### src/rtl/pattern_gen.sv
// Configurable colour-bar test-pattern generator: vertical, horizontal, checkerboard and scrolling bars.
// Optional white one-pixel frame border when PATTERN_GEN_BORDER_EN is defined.
module pattern_gen #(
    parameter int HVID     = 640,
    parameter int VVID     = 480,
    parameter int NUM_BARS = 8
) (
    input  logic       clk_25,
    input  logic       n_rst,
    input  logic       load_enable,
    input  logic [9:0] horizontal_num,
    input  logic [9:0] vertical_num,
    input  logic       mode_valid,
    input  logic [1:0] mode_in,
    output logic       mode_ready,
    output logic [7:0] red,
    output logic [7:0] green,
    output logic [7:0] blue
);

    localparam int BAR_W = HVID / NUM_BARS;
    localparam int BAR_H = VVID / NUM_BARS;
    localparam int BW    = $clog2(NUM_BARS);

    typedef enum logic {ST_IDLE, ST_PENDING} state_t;

    state_t          r_state, w_state_next;
    logic [1:0]      r_mode, r_pend, w_mode;
    logic [BW-1:0]   r_scroll, w_scroll;
    logic [BW-1:0]   r_hbar, r_vbar, w_hbar, w_vbar, w_hbar_nxt, w_line_vbar, w_idx;
    logic [9:0]      r_hcnt, r_vcnt, w_hcnt, w_hcnt_nxt, w_line_vcnt;
    logic            w_hstart, w_fs, w_accept, w_apply;
    logic [23:0]     w_rgb, r_rgb;

    function automatic logic [23:0] palette(input logic [2:0] i);
        case (i)
            3'd0:    palette = 24'hFF0000;
            3'd1:    palette = 24'h00FF00;
            3'd2:    palette = 24'h0000FF;
            3'd3:    palette = 24'hFFFFFF;
            3'd4:    palette = 24'hFFFF00;
            3'd5:    palette = 24'h00FFFF;
            3'd6:    palette = 24'hFF00FF;
            default: palette = 24'h000000;
        endcase
    endfunction

    // Handshake FSM
    always_ff @(posedge clk_25 or negedge n_rst) begin
        if (!n_rst) r_state <= ST_IDLE;
        else        r_state <= w_state_next;
    end

    always_comb begin
        w_state_next = r_state;
        w_accept     = 1'b0;
        w_apply      = 1'b0;
        case (r_state)
            ST_IDLE: begin
                w_accept = mode_valid;
                if (mode_valid) w_state_next = ST_PENDING;
            end
            ST_PENDING: begin
                w_apply = w_fs;
                if (w_fs) w_state_next = ST_IDLE;
            end
            default: w_state_next = ST_IDLE;
        endcase
    end

    assign mode_ready = (r_state == ST_IDLE);

    // Counter registers hold the position expected for the next pixel (horizontal)
    // and for the current line (vertical); h==0 reseeds both, so no divider is needed.
    always_comb begin
        w_hstart = load_enable && (horizontal_num == '0);
        w_fs     = w_hstart && (vertical_num == '0);

        w_hbar = w_hstart ? '0 : r_hbar;
        w_hcnt = w_hstart ? '0 : r_hcnt;
        if (w_hcnt == 10'(BAR_W - 1)) begin
            w_hcnt_nxt = '0;
            w_hbar_nxt = w_hbar + 1'b1;
        end else begin
            w_hcnt_nxt = w_hcnt + 10'd1;
            w_hbar_nxt = w_hbar;
        end

        if (vertical_num == '0) begin
            w_line_vcnt = '0;
            w_line_vbar = '0;
        end else if (r_vcnt == 10'(BAR_H - 1)) begin
            w_line_vcnt = '0;
            w_line_vbar = r_vbar + 1'b1;
        end else begin
            w_line_vcnt = r_vcnt + 10'd1;
            w_line_vbar = r_vbar;
        end
        w_vbar = w_hstart ? w_line_vbar : r_vbar;

        w_mode = w_apply ? r_pend : r_mode;
        if (w_apply)                          w_scroll = '0;
        else if (w_fs && (r_mode == 2'd3))    w_scroll = r_scroll + 1'b1;
        else                                  w_scroll = r_scroll;
    end

    always_comb begin
        w_idx = w_hbar;
        w_rgb = '0;
        case (w_mode)
            2'd0: begin w_idx = w_hbar;            w_rgb = palette(3'(w_idx)); end
            2'd1: begin w_idx = w_vbar;            w_rgb = palette(3'(w_idx)); end
            2'd2: w_rgb = (w_hbar[0] ^ w_vbar[0]) ? 24'hFFFFFF : 24'h000000;
            default: begin w_idx = w_hbar + w_scroll; w_rgb = palette(3'(w_idx)); end
        endcase
`ifdef PATTERN_GEN_BORDER_EN
        if (horizontal_num == '0 || horizontal_num == 10'(HVID - 1) ||
            vertical_num == '0 || vertical_num == 10'(VVID - 1))
            w_rgb = 24'hFFFFFF;
`endif
        if (!load_enable) w_rgb = '0;
    end

    always_ff @(posedge clk_25 or negedge n_rst) begin
        if (!n_rst) begin
            r_mode   <= '0;
            r_pend   <= '0;
            r_scroll <= '0;
            r_hbar   <= '0;
            r_hcnt   <= '0;
            r_vbar   <= '0;
            r_vcnt   <= '0;
            r_rgb    <= '0;
        end else begin
            r_rgb    <= w_rgb;
            r_mode   <= w_mode;
            r_scroll <= w_scroll;
            if (w_accept) r_pend <= mode_in;
            if (load_enable) begin
                r_hbar <= w_hbar_nxt;
                r_hcnt <= w_hcnt_nxt;
            end
            if (w_hstart) begin
                r_vbar <= w_line_vbar;
                r_vcnt <= w_line_vcnt;
            end
        end
    end

    assign red   = r_rgb[23:16];
    assign green = r_rgb[15:8];
    assign blue  = r_rgb[7:0];

endmodule
### config.mk
export PLATFORM = ihp-sg13g2
export DESIGN_NAME = pattern_gen
export DESIGN_NICKNAME = d
export VERILOG_FILES = /design/src/rtl/pattern_gen.sv
export SDC_FILE = /design/constraint.sdc
export NUM_CORES = 1
export LEC_CHECK = 0
export ABC_AREA = 1
export BUFFER_PORTS_ARGS = -buffer_cell sg13g2_buf_4
export CORE_MARGIN = 20
export CORE_UTILIZATION = 35
export CTS_CLUSTER_DIAMETER = 50
export DETAILED_ROUTE_END_ITERATION = 16
export GPL_TIMING_DRIVEN = 0
export PLACE_DENSITY = 0.58
export SYNTH_ARGS = -nofsm -noshare
export SYNTH_HDL_FRONTEND = slang
export SYNTH_SLANG_ARGS = --single-unit
### constraint.sdc
create_clock -name clk_25 -period 4.8 [get_ports clk_25]
set_clock_uncertainty 0.05 [all_clocks]
set_input_delay 0.48 -clock clk_25 [delete_from_list [all_inputs] [get_ports clk_25]]
set_output_delay 0.48 -clock clk_25 [all_outputs]
set_load 0.005 [all_outputs]
==> results of run 1 <==
-- power breakdown --
part	switching (mW)	internal, mW
combinational	0.0672	0.0727
sequential	0.0173	0.457
clock	0.0735	0.0705
total	0.158	0.600
-- area by class of cell --
type | count | area, sq um
buffer | 25 | 205
clock buffer | 9 | 131
clock inverter | 3 | 16.3
fill | 738 | 6430
inverter | 44 | 245
multi-input combinational | 222 | 2000
sequential | 37 | 1810
timing repair buffer | 60 | 798
-- worst max-delay path by stage --
stage | start | end | slack (ns) | cells past startpoint
final | load_enable | r_rgb[15] | 2.61 | 18
after global placement | vertical_num[6] | r_rgb[22] | 2.53 | 16
after global routing | horizontal_num[3] | r_rgb[15] | 2.39 | 18
after detailed placement | horizontal_num[3] | r_rgb[15] | 2.36 | 18
after floorplan | horizontal_num[8] | r_rgb[15] | 2.92 | 16
after CTS | horizontal_num[3] | r_rgb[15] | 2.59 | 18
-- flip-flops by register name, indices dropped and copies added (netlist names) --
name and cells:
r_hcnt 10, r_vbar 3, r_vcnt 10, r_hbar 3, r_rgb 3, r_pend 2, r_mode 2, r_state 1
r_scroll 3
-- stage by stage --
stage / cells / instance area, sq um
2_1_floorplan: 328 / 4260
3_3_place_gp: 378 / 4990
3_5_place_dp: 388 / 5060
4_1_cts: 400 / 5210
5_1_grt: 400 / 5210
6_report: 400 / 5210
-- metal layers --
| metal | part of all wire | global-route usage | routed length [microns] | vias to the layer above |
|---|---|---|---|---|
| Metal1 | - | - | - | 1201 |
| Metal2 | 0.56 | 0.135 | 4810 | 930 |
| Metal3 | 0.43 | 0.0904 | 3710 | 20 |
| Metal4 | 0.0087 | 0 | 75 | 0 |
| Metal5 | 0 | 0 | 0 | - |
-- cell families (layout without fill, tap and decap cells) --
| kind of cell | Yosys count | after routing | synth area share |
|---|---|---|---|
| muxes | 3 | 3 | 0.0128 |
| buffers and inverters | 69 | 141 | 0.106 |
| xor gates and xnor gates | 12 | 12 | 0.0409 |
| and+or+nand+nor | 161 | 161 | 0.313 |
| AOI/OAI and AO/OA | 46 | 46 | 0.102 |
| DFF | 37 | 37 | 0.425 |
-- worst reg2reg max path, stage delays in order, from the launching register on --
cell and delay (ns):
dfrbpq_1 0.22, nand2_1 0.08, nor2b_1 0.10, nand4_1 0.18, nor2_1 0.16, xnor2_1 0.09, nor2_1 0.18, a21oi_1 0.11
nor3_1 0.18, nor3_1 0.10, a21oi_1 0.10
-- placed cells by master (no fill, tap or decap), types with 3 or more instances in the layout --
cell,count
nand2_2,5
nand3_1,15
nor2b_1,4
dfrbpq_1,37
nor2_2,6
nand2_1,50
a22oi_1,3
buf_1,33
nand4_1,3
xnor2_1,12
nor3_1,12
buf_4,60
inv_1,46
a21oi_1,25
nand2b_1,5
nor2_1,51
o21ai_1,15
mux2_1,3
==> results.md, run 1 <==
* Vias per cell at 5.38
* Chip height at 150 microns
* Worst Tran Pin Value at 0.243 ns
* Synthesized cell area at 4260 sq um
* Fin. Hold Viols at 0
* Vias in the first global route at approximately 2,300
* CTS resizes at 0
* Postcts setup bufs at 0
* # clock sinks at 37
* Ports at just over 50
* WS Path Type: in -> reg
* H-Tree Level Count at 3
* Clock latency on the worst-skew pair at 0.23 ns
* Max_cap viols at 0
* DPL Wire Length at 7.06 mm
* CTS Hold Bufs at 0
* Antenna violations before repair at 0
* Synth top area share at 0.425
* RePlAce Congestion at between 0.5 and 0.6
* Critical Path Fanout Max at 8
* Cell breakdown of the critical path: buf_4 -> inv_4 -> nor2_1 -> nand2_1 -> nand2b_2 -> buf_4 -> buf_1 -> nor2_2 -> nand4_1 -> nand2_1 -> nand3_1 -> xnor2_1 -> nand2_2 -> nand2_2 -> nand2b_1 -> nand2_1 -> nand2_1 -> a21oi_1
* Antenna-violating nets left at 0
* Period utilisation layout at 0.456
* Pins over their slew limit at 0
* Nets at roughly 430
* Clk pin slew, worst setup/hold paths at 0.04 ns
* VDD IR max at 1.58 mV
* Largest net degree at the start of global routing at 9
* Synth cell count leaders: nor2_1 (51), nand2_1 (50), inv_1 (43)
* DRT iter0 DRCs at 129
* Count leader, synth: nor2_1
* Pins over their fanout limit at 0
* Root Driver: buf_4
* Flop2flop setup slack at 3.13 ns
* Arrival time at the worst endpoint at 2.24 ns
* Inserted Clock Buffers at 9
* Post-Route WL at 8.60 mm
* Origin of the critical flop-to-flop path: r_vcnt[0]
* Hold_sp: r_vcnt[5]
* Syn_area_per_cell at 13.0 sq um
* Worst min-delay path class: reg -> reg
* Startpoint types: input port
* CP delay by family, top: simple AND/OR/NAND/NOR gates
* Synth top area cells: dfrbpq_1 (43%), nor2_1 (8.7%), nand2_1 (8.5%)
* Synth warn at 1
* Buffers & Inverters on Critical Path at 4
* Starting Density at 0.366
* Overall power at 0.759 mW
* Reg2reg path depth at 10
* Core region area at 11,600 sq um
* Layout cell share with drive strength beyond 1 at 0.190
* Crit path time final at 2.19 ns
* PortBufs at 50
* Setup WS post-layout at around 2.6 ns
* DRC errors left at 0
* Number of cell rows at 28
* Slowest cell on the critical path: nor2_2
* Die area at around 23,000 sq um
* Setup violators final at 0
* Hold Path Stages at 2
* RR Endpoint: r_rgb[22]
* Slew headroom at 0.903
* # diodes at 0
* Fin Setup TNS at 0 ns
* Worst path required time at 4.85 ns
* Fmax at between 400 and 500 MHz
* Vias at roughly 2,200
* CTS tree: built
* Nature of the critical path endpoint: flop
* All-Layer GR Usage at 0.0551
* RSZ-0062 raised after global routing: no
* Status: completed
* Pwr per Cell Area at about 150 nW/um^2
* Hold slack at 0.238 ns
* Pleak at approximately 430 nW
* Final core utilization at 0.448
* Register area share after synthesis at 0.425
* Tapcell Cnt at 0
* Most frequent CP cell: nand2_1
* Mapped Cells at about 330
* First-pass GRT wire length at 13.8 mm
* GRT overflow at 0
* Drt first pass iters at 4
* Clock Path Buffers at 2
* Total nets after synthesis at 354
* #FFs+latches synth at 37
* Netlist cell types at 29
* Per-cell routed wire length at around 21 microns
* CP peak stage delay at 0.20 ns
* Die X at 150 microns
* Cell taking the most area after synthesis: dfrbpq_1
* Placement Setup Slack at 2.36 ns
* Synthesis-to-finish area growth at 22.2%
* Worst hold endpoint: r_vcnt[5]
* Most common flop cell mapped by yosys: dfrbpq_1
(Power assumes the default switching activity.)
==> run 2: changes to the inputs <==
- PLACE_DENSITY: 0.58 -> 0.6
- clock period: 4.8 -> 2 ns (I/O delays scaled with it)
==> run 2 against run 1 <==
  * Non-clock buffer count rose by 6
  * Largest cell class unchanged
  * Highest routed layer unchanged
  * Clock-buffer cell count did not move
  * Critical path depth is 2 higher
  * Global-route usage down 0.33 points
  * First-iteration DRC count is 6.2% lower
  * Utilization grew 0.53 points
  * Via count is 2.2% higher
  * Power increased by 140%
==> results.md, run 2 (synthesis gave the netlist of run 1 again) <==
* PortBufs at 50
* Chip height at 150 microns
* # diodes at 0
* WS Path Type: in -> reg
* Most frequent CP cell: nand2_1
* Origin of the critical flop-to-flop path: r_vcnt[0]
* Design Area, Final at 5270 sq um
* Pins over their fanout limit at 0
* First-pass GRT wire length at 13.2 mm
* All-Layer GR Usage at 0.0518
* Setup violators final at 0
* Antenna-violating nets left at 0
* Pwr per Cell Area at between 300 and 400 nW/um^2
* Largest regs: r_hcnt x10, r_vcnt x10
* Metal3 WL at 3.50 mm
* Placed inst area at 5060 sq um
* Worst path required time at 2.05 ns
* Drt first pass iters at 4
* Crit. Startpoint: load_enable
* Synthesis-to-finish area growth at 23.6%
* Period utilisation layout at 0.909
* Metal2 WL at 4.57 mm
* Slew headroom at 0.912
* VDD IR max at 3.35 mV
* DPL Wire Length at 6.75 mm
* Starting Density at 0.366
* Root Driver: buf_4
* RSZ-0062 raised after global routing: no
* Dpl cells at 388
* RePlAce Congestion at 0.502
* DRC errors left at 0
* Post-Route WL at 8.19 mm
* Fmax at 550 MHz
* Setup WS post-layout at 0.182 ns
* Slowest cell on the critical path: buf_1
* Overall power at around 1.8 mW
* Final core utilization at 0.453
* Hold_sp: mode_in[1]
* Fin. Hold Viols at 0
* Inserted Clock Buffers at 9
* Status: completed
* Post-Layout Cell Count at 406
* Clk pin slew, worst setup/hold paths at 0.04 ns
* Pleak at about 420 nW
* Vias per cell at 5.41
* Hold slack at 0.117 ns
* Die area at 22,600 sq um
* # clock sinks at 37
* Fin Setup TNS at 0 ns
* Antenna violations before repair at 0
* Arrival time at the worst endpoint at 1.87 ns
* CP peak stage delay at 0.15 ns
* Vias at 2,198
* Pins over their slew limit at 0
* Vias in the first global route at ~2,200
* Flop2flop setup slack at 0.37 ns
* Number of cell rows at 28
* H-Tree Level Count at 3
* Commonest non-fill, non-tap cells in the layout: buf_4 (62), nor2_1 (51), nand2_1 (50)
* Clock latency on the worst-skew pair at 0.23 ns
* Clock Path Buffers at 2
* Startpoint types: input port
* Tapcell Cnt at 0
* Nature of the critical path endpoint: flop
* Commonest non-fill, non-tap cell in the layout: buf_4
* Core region area at ~12,000 sq um
* Placement Setup Slack at -0.167 ns
* Crit path time final at 1.82 ns
* CTS tree: built
* Ports at 51
* Largest net degree at the start of global routing at 9
* Nets at approximately 430
* CTS Hold Bufs at 0
* Critical Path Fanout Max at 8
* DRT iter0 DRCs at 121
* Cell breakdown of the critical path: buf_4 -> inv_4 -> buf_8 -> buf_1 -> nor2_2 -> nand2_1 -> nor3_2 -> nand2_2 -> o21ai_1 -> nand3_1 -> buf_4 -> nor2_2 -> inv_1 -> o21ai_1 -> nand2_2 -> nand3_1 -> nand2_1 -> nand2_1 -> nand2_1 -> a21oi_1
* Worst min-delay path class: in -> reg
* GRT overflow at 0
* Layout cell share with drive strength beyond 1 at 0.197
* Max_cap viols at 0
* Metal4 routed wirelength at 115 microns
* Worst Tran Pin Value at 0.220 ns
* Die X at 150 microns
* Per-cell routed wire length at 20.2 microns
## run 2: cell count changes in the layout (fill, tap and decap cells not counted), sizes merged
cell	before	now
buf	94	100
## run 2: cell type report
cell class                 count  area (sq um)
fill                         732          6360
multi-input combinational    222          2000
inverter                      44           245
clock inverter                 3          16.3
sequential                    37          1810
buffer                        25           205
clock buffer                   9           131
timing repair buffer          66           860
## run 2: where the power goes
part | internal [mW] | total, mW | switching, mW
combinational | 0.174 | 0.328 | 0.154
clock | 0.169 | 0.345 | 0.175
sequential | 1.10 | 1.14 | 0.0411
## run 2: path summary, 6_finish.rpt
path                       cells past startpoint          end
max                                           20    r_rgb[22]
min                                            2    r_pend[1]
max reg2reg                                   11    r_rgb[22]
min reg2reg                                    2    r_vcnt[5]
max in group asynchronous                      3    r_hcnt[1]
min in group asynchronous                      2  r_scroll[2]
## run 2: critical path: cells and delay by family
kind                   cells  cell delay, ns
buffers and inverters      6            0.48
and+or+nand+nor           11            0.86
AOI/OAI and AO/OA          3            0.32
## run 2: routing by layer
layer / global-route usage / share of wire
Metal2: 0.127 / 0.56
Metal3: 0.0850 / 0.43
Metal4: 0 / 0.014
Metal5: 0 / 0
## run 2: repair_timing
item                                    4_1_cts  5_1_grt
setup buffers                                 0        6
resized for setup                             0        1
endpoints found under the setup margin        0        3
==> run 3: changes to the inputs <==
- CORE_UTILIZATION: 35 -> 51
- PLACE_DENSITY: 0.6 -> 0.81
- SLEW_MARGIN: not set -> 0
==> run 3 against run 2 <==
  * Worst hold slack lost 0.0095 ns
  * Combinational power grew 2%
  * Sequential cell count is the same
  * Clock power shrank 2%
  * Sequential power is essentially flat
  * Register-to-register slack lost 0.10 ns
  * Global-route usage grew 1.7 points
  * Routed wire length grew 1.7%
  * Largest cell class unchanged
  * Cell count shrank 0.25%
==> results.md, run 3 (synthesis gave the netlist of run 1 again) <==
* Arrival time at the worst endpoint at 1.91 ns
* Root Driver: buf_4
* Dpl cells at 387
* Worst Tran Pin Value at about 0.24 ns
* Post-Layout Cell Count at 405
* Die X at around 130 microns
* Largest net degree at the start of global routing at 9
* Vias per cell at between 5 and 6
* Antenna violations before repair at 0
* Fin. Hold Viols at 0
* Pwr per Cell Area at 345 nW/um^2
* Worst path required time at 2.03 ns
* Metal3 WL at 3.26 mm
* Origin of the critical flop-to-flop path: r_vcnt[0]
* Setup violators final at 0
* Vias in the first global route at 2,205
* Post-Route WL at 8.32 mm
* Nature of the critical path endpoint: flop
* Per-cell routed wire length at 20.5 microns
* Commonest non-fill, non-tap cells in the layout: buf_4 (62), nor2_1 (51), nand2_1 (50)
* Slowest cell on the critical path: nand4_1
* DRC errors left at 0
* All-Layer GR Usage at 0.0686
* WS Path Type: in -> reg
* First-pass GRT wire length at 13.4 mm
* Slew headroom at 0.905
* Inserted Clock Buffers at 9
* Metal2 WL at 4.88 mm
* Drt first pass iters at 4
* Pins over their fanout limit at 0
* CP delay by family, top: simple AND/OR/NAND/NOR gates
* Design Area, Final at 5260 sq um
* Ports at 51
* Buffers & Inverters on Critical Path at 4
* Fillers at 416
* Pleak at approximately 200 nW
* Antenna-violating nets left at 0
* # clock sinks at 37
* Startpoint types: input port
* Max_cap viols at 0
* DRT iter0 DRCs at 103
* Area occupied by multi-input gates at 2000 sq um
* Cell breakdown of the critical path: buf_4 -> inv_4 -> nor2_1 -> nand2_1 -> nand2b_2 -> buf_4 -> buf_1 -> nor2_2 -> nand4_1 -> nand3_1 -> nand2_1 -> a21oi_1 -> nand2_2 -> nand3_1 -> nand2_1 -> nand2_1 -> nand2_1 -> a21oi_1
* Clock latency on the worst-skew pair at around 0.22 ns
* Fmax at 532 MHz
* CTS tree: built
* Die area at 17,300 sq um
* # diodes at 0
* Worst min-delay path class: in -> async
* Overall power at about 1.8 mW
* Tapcell Cnt at 0
* Nets at 430
* GRT overflow at 0
* Number of cell rows at 23
* H-Tree Level Count at 3
* Crit path time final at 1.88 ns
* Vias at 2,172
* CP peak stage delay at 0.20 ns
* Pins over their slew limit at 0
* Placed inst area at 5050 sq um
* Clk pin slew, worst setup/hold paths at 0.04 ns
* Commonest non-fill, non-tap cell in the layout: buf_4
* RePlAce Congestion at between 0.5 and 0.6
* Top sig layer: Metal4
* VDD IR max at ~2.3 mV
* Flop2flop setup slack at 0.27 ns
* Metal4 routed wirelength at between 150 and 200 microns
* Core region area at 7930 sq um
* Chip height at 131 microns
* Period utilisation layout at 0.939
* DPL Wire Length at 6.89 mm
* Critical Path Fanout Max at 8
* Synthesis-to-finish area growth at 23.4%
* Clock Path Buffers at 2
* Crit. Startpoint: load_enable
* PortBufs at 50
* Layout cell share with drive strength beyond 1 at 0.195
* Largest regs: r_hcnt x10, r_vcnt x10
* Sequential Area at about 1800 sq um
* Most frequent CP cell: nand2_1
* Starting Density at 0.538
* Status: completed
==> run 3: path summary, 6_finish.rpt <==
check                             to  depth (start not counted)
setup / recovery           r_rgb[22]                         18
hold / removal             r_vbar[2]                          1
setup reg to reg           r_rgb[22]                         10
hold reg to reg            r_vcnt[9]                          1
max in group asynchronous  r_hcnt[9]                          3
min in group clk_25        r_pend[1]                          2
==> run 3: cell type report <==
class | instances | share of cell area
timing repair buffer | 65 | 0.162
clock inverter | 3 | 0.00310
multi-input combinational | 222 | 0.380
clock buffer | 9 | 0.0248
buffer | 25 | 0.0390
inverter | 44 | 0.0466
sequential | 37 | 0.345
==> run 3: stage by stage <==
step | setup TNS, ns | hold WS [ns] | util | worst slack [ns]
after floorplan | 0 | 0.212 | - | 0.400
after global placement | 0 | 0.226 | 0.629 | 0.00902
after detailed placement | -0.513 | 0.236 | 0.637 | -0.199
after CTS | 0 | 0.0991 | 0.656 | 0.0317
after global routing | -0.0108 | 0.0860 | 0.663 | -0.0108
final | 0 | 0.107 | 0.663 | 0.122
==> run 3: metal layers <==
layer	GRT usage	up-vias
Metal1	-	1210
Metal2	0.181	928
Metal3	0.102	34
Metal4	0.00108	0
Metal5	0	-
==> run 3: report_power, final <==
| group | internal [mW] | switching [mW] |
|---|---|---|
| Clock | 0.169 | 0.168 |
| Sequential | 1.10 | 0.0434 |
| Combinational | 0.174 | 0.161 |
| Total | 1.44 | 0.372 |
==> run 3: timing repair <==
item	CTS	global route
hold buffers	0	0
setup endpoints to repair	0	3
gates resized for setup	0	1
endpoints found under the hold margin	0	0
setup buffers	0	6
==> run 3: worst reg2reg max path, stage by stage, from the launching register on <==
cell	delay [ns]
dfrbpq_1	0.22
nand2_1	0.09
nor2b_1	0.09
nand4_1	0.17
nor2_1	0.15
xnor2_1	0.09
nor2_1	0.18
a21oi_1	0.12
nor3_1	0.21
nor3_1	0.10
a21oi_1	0.11
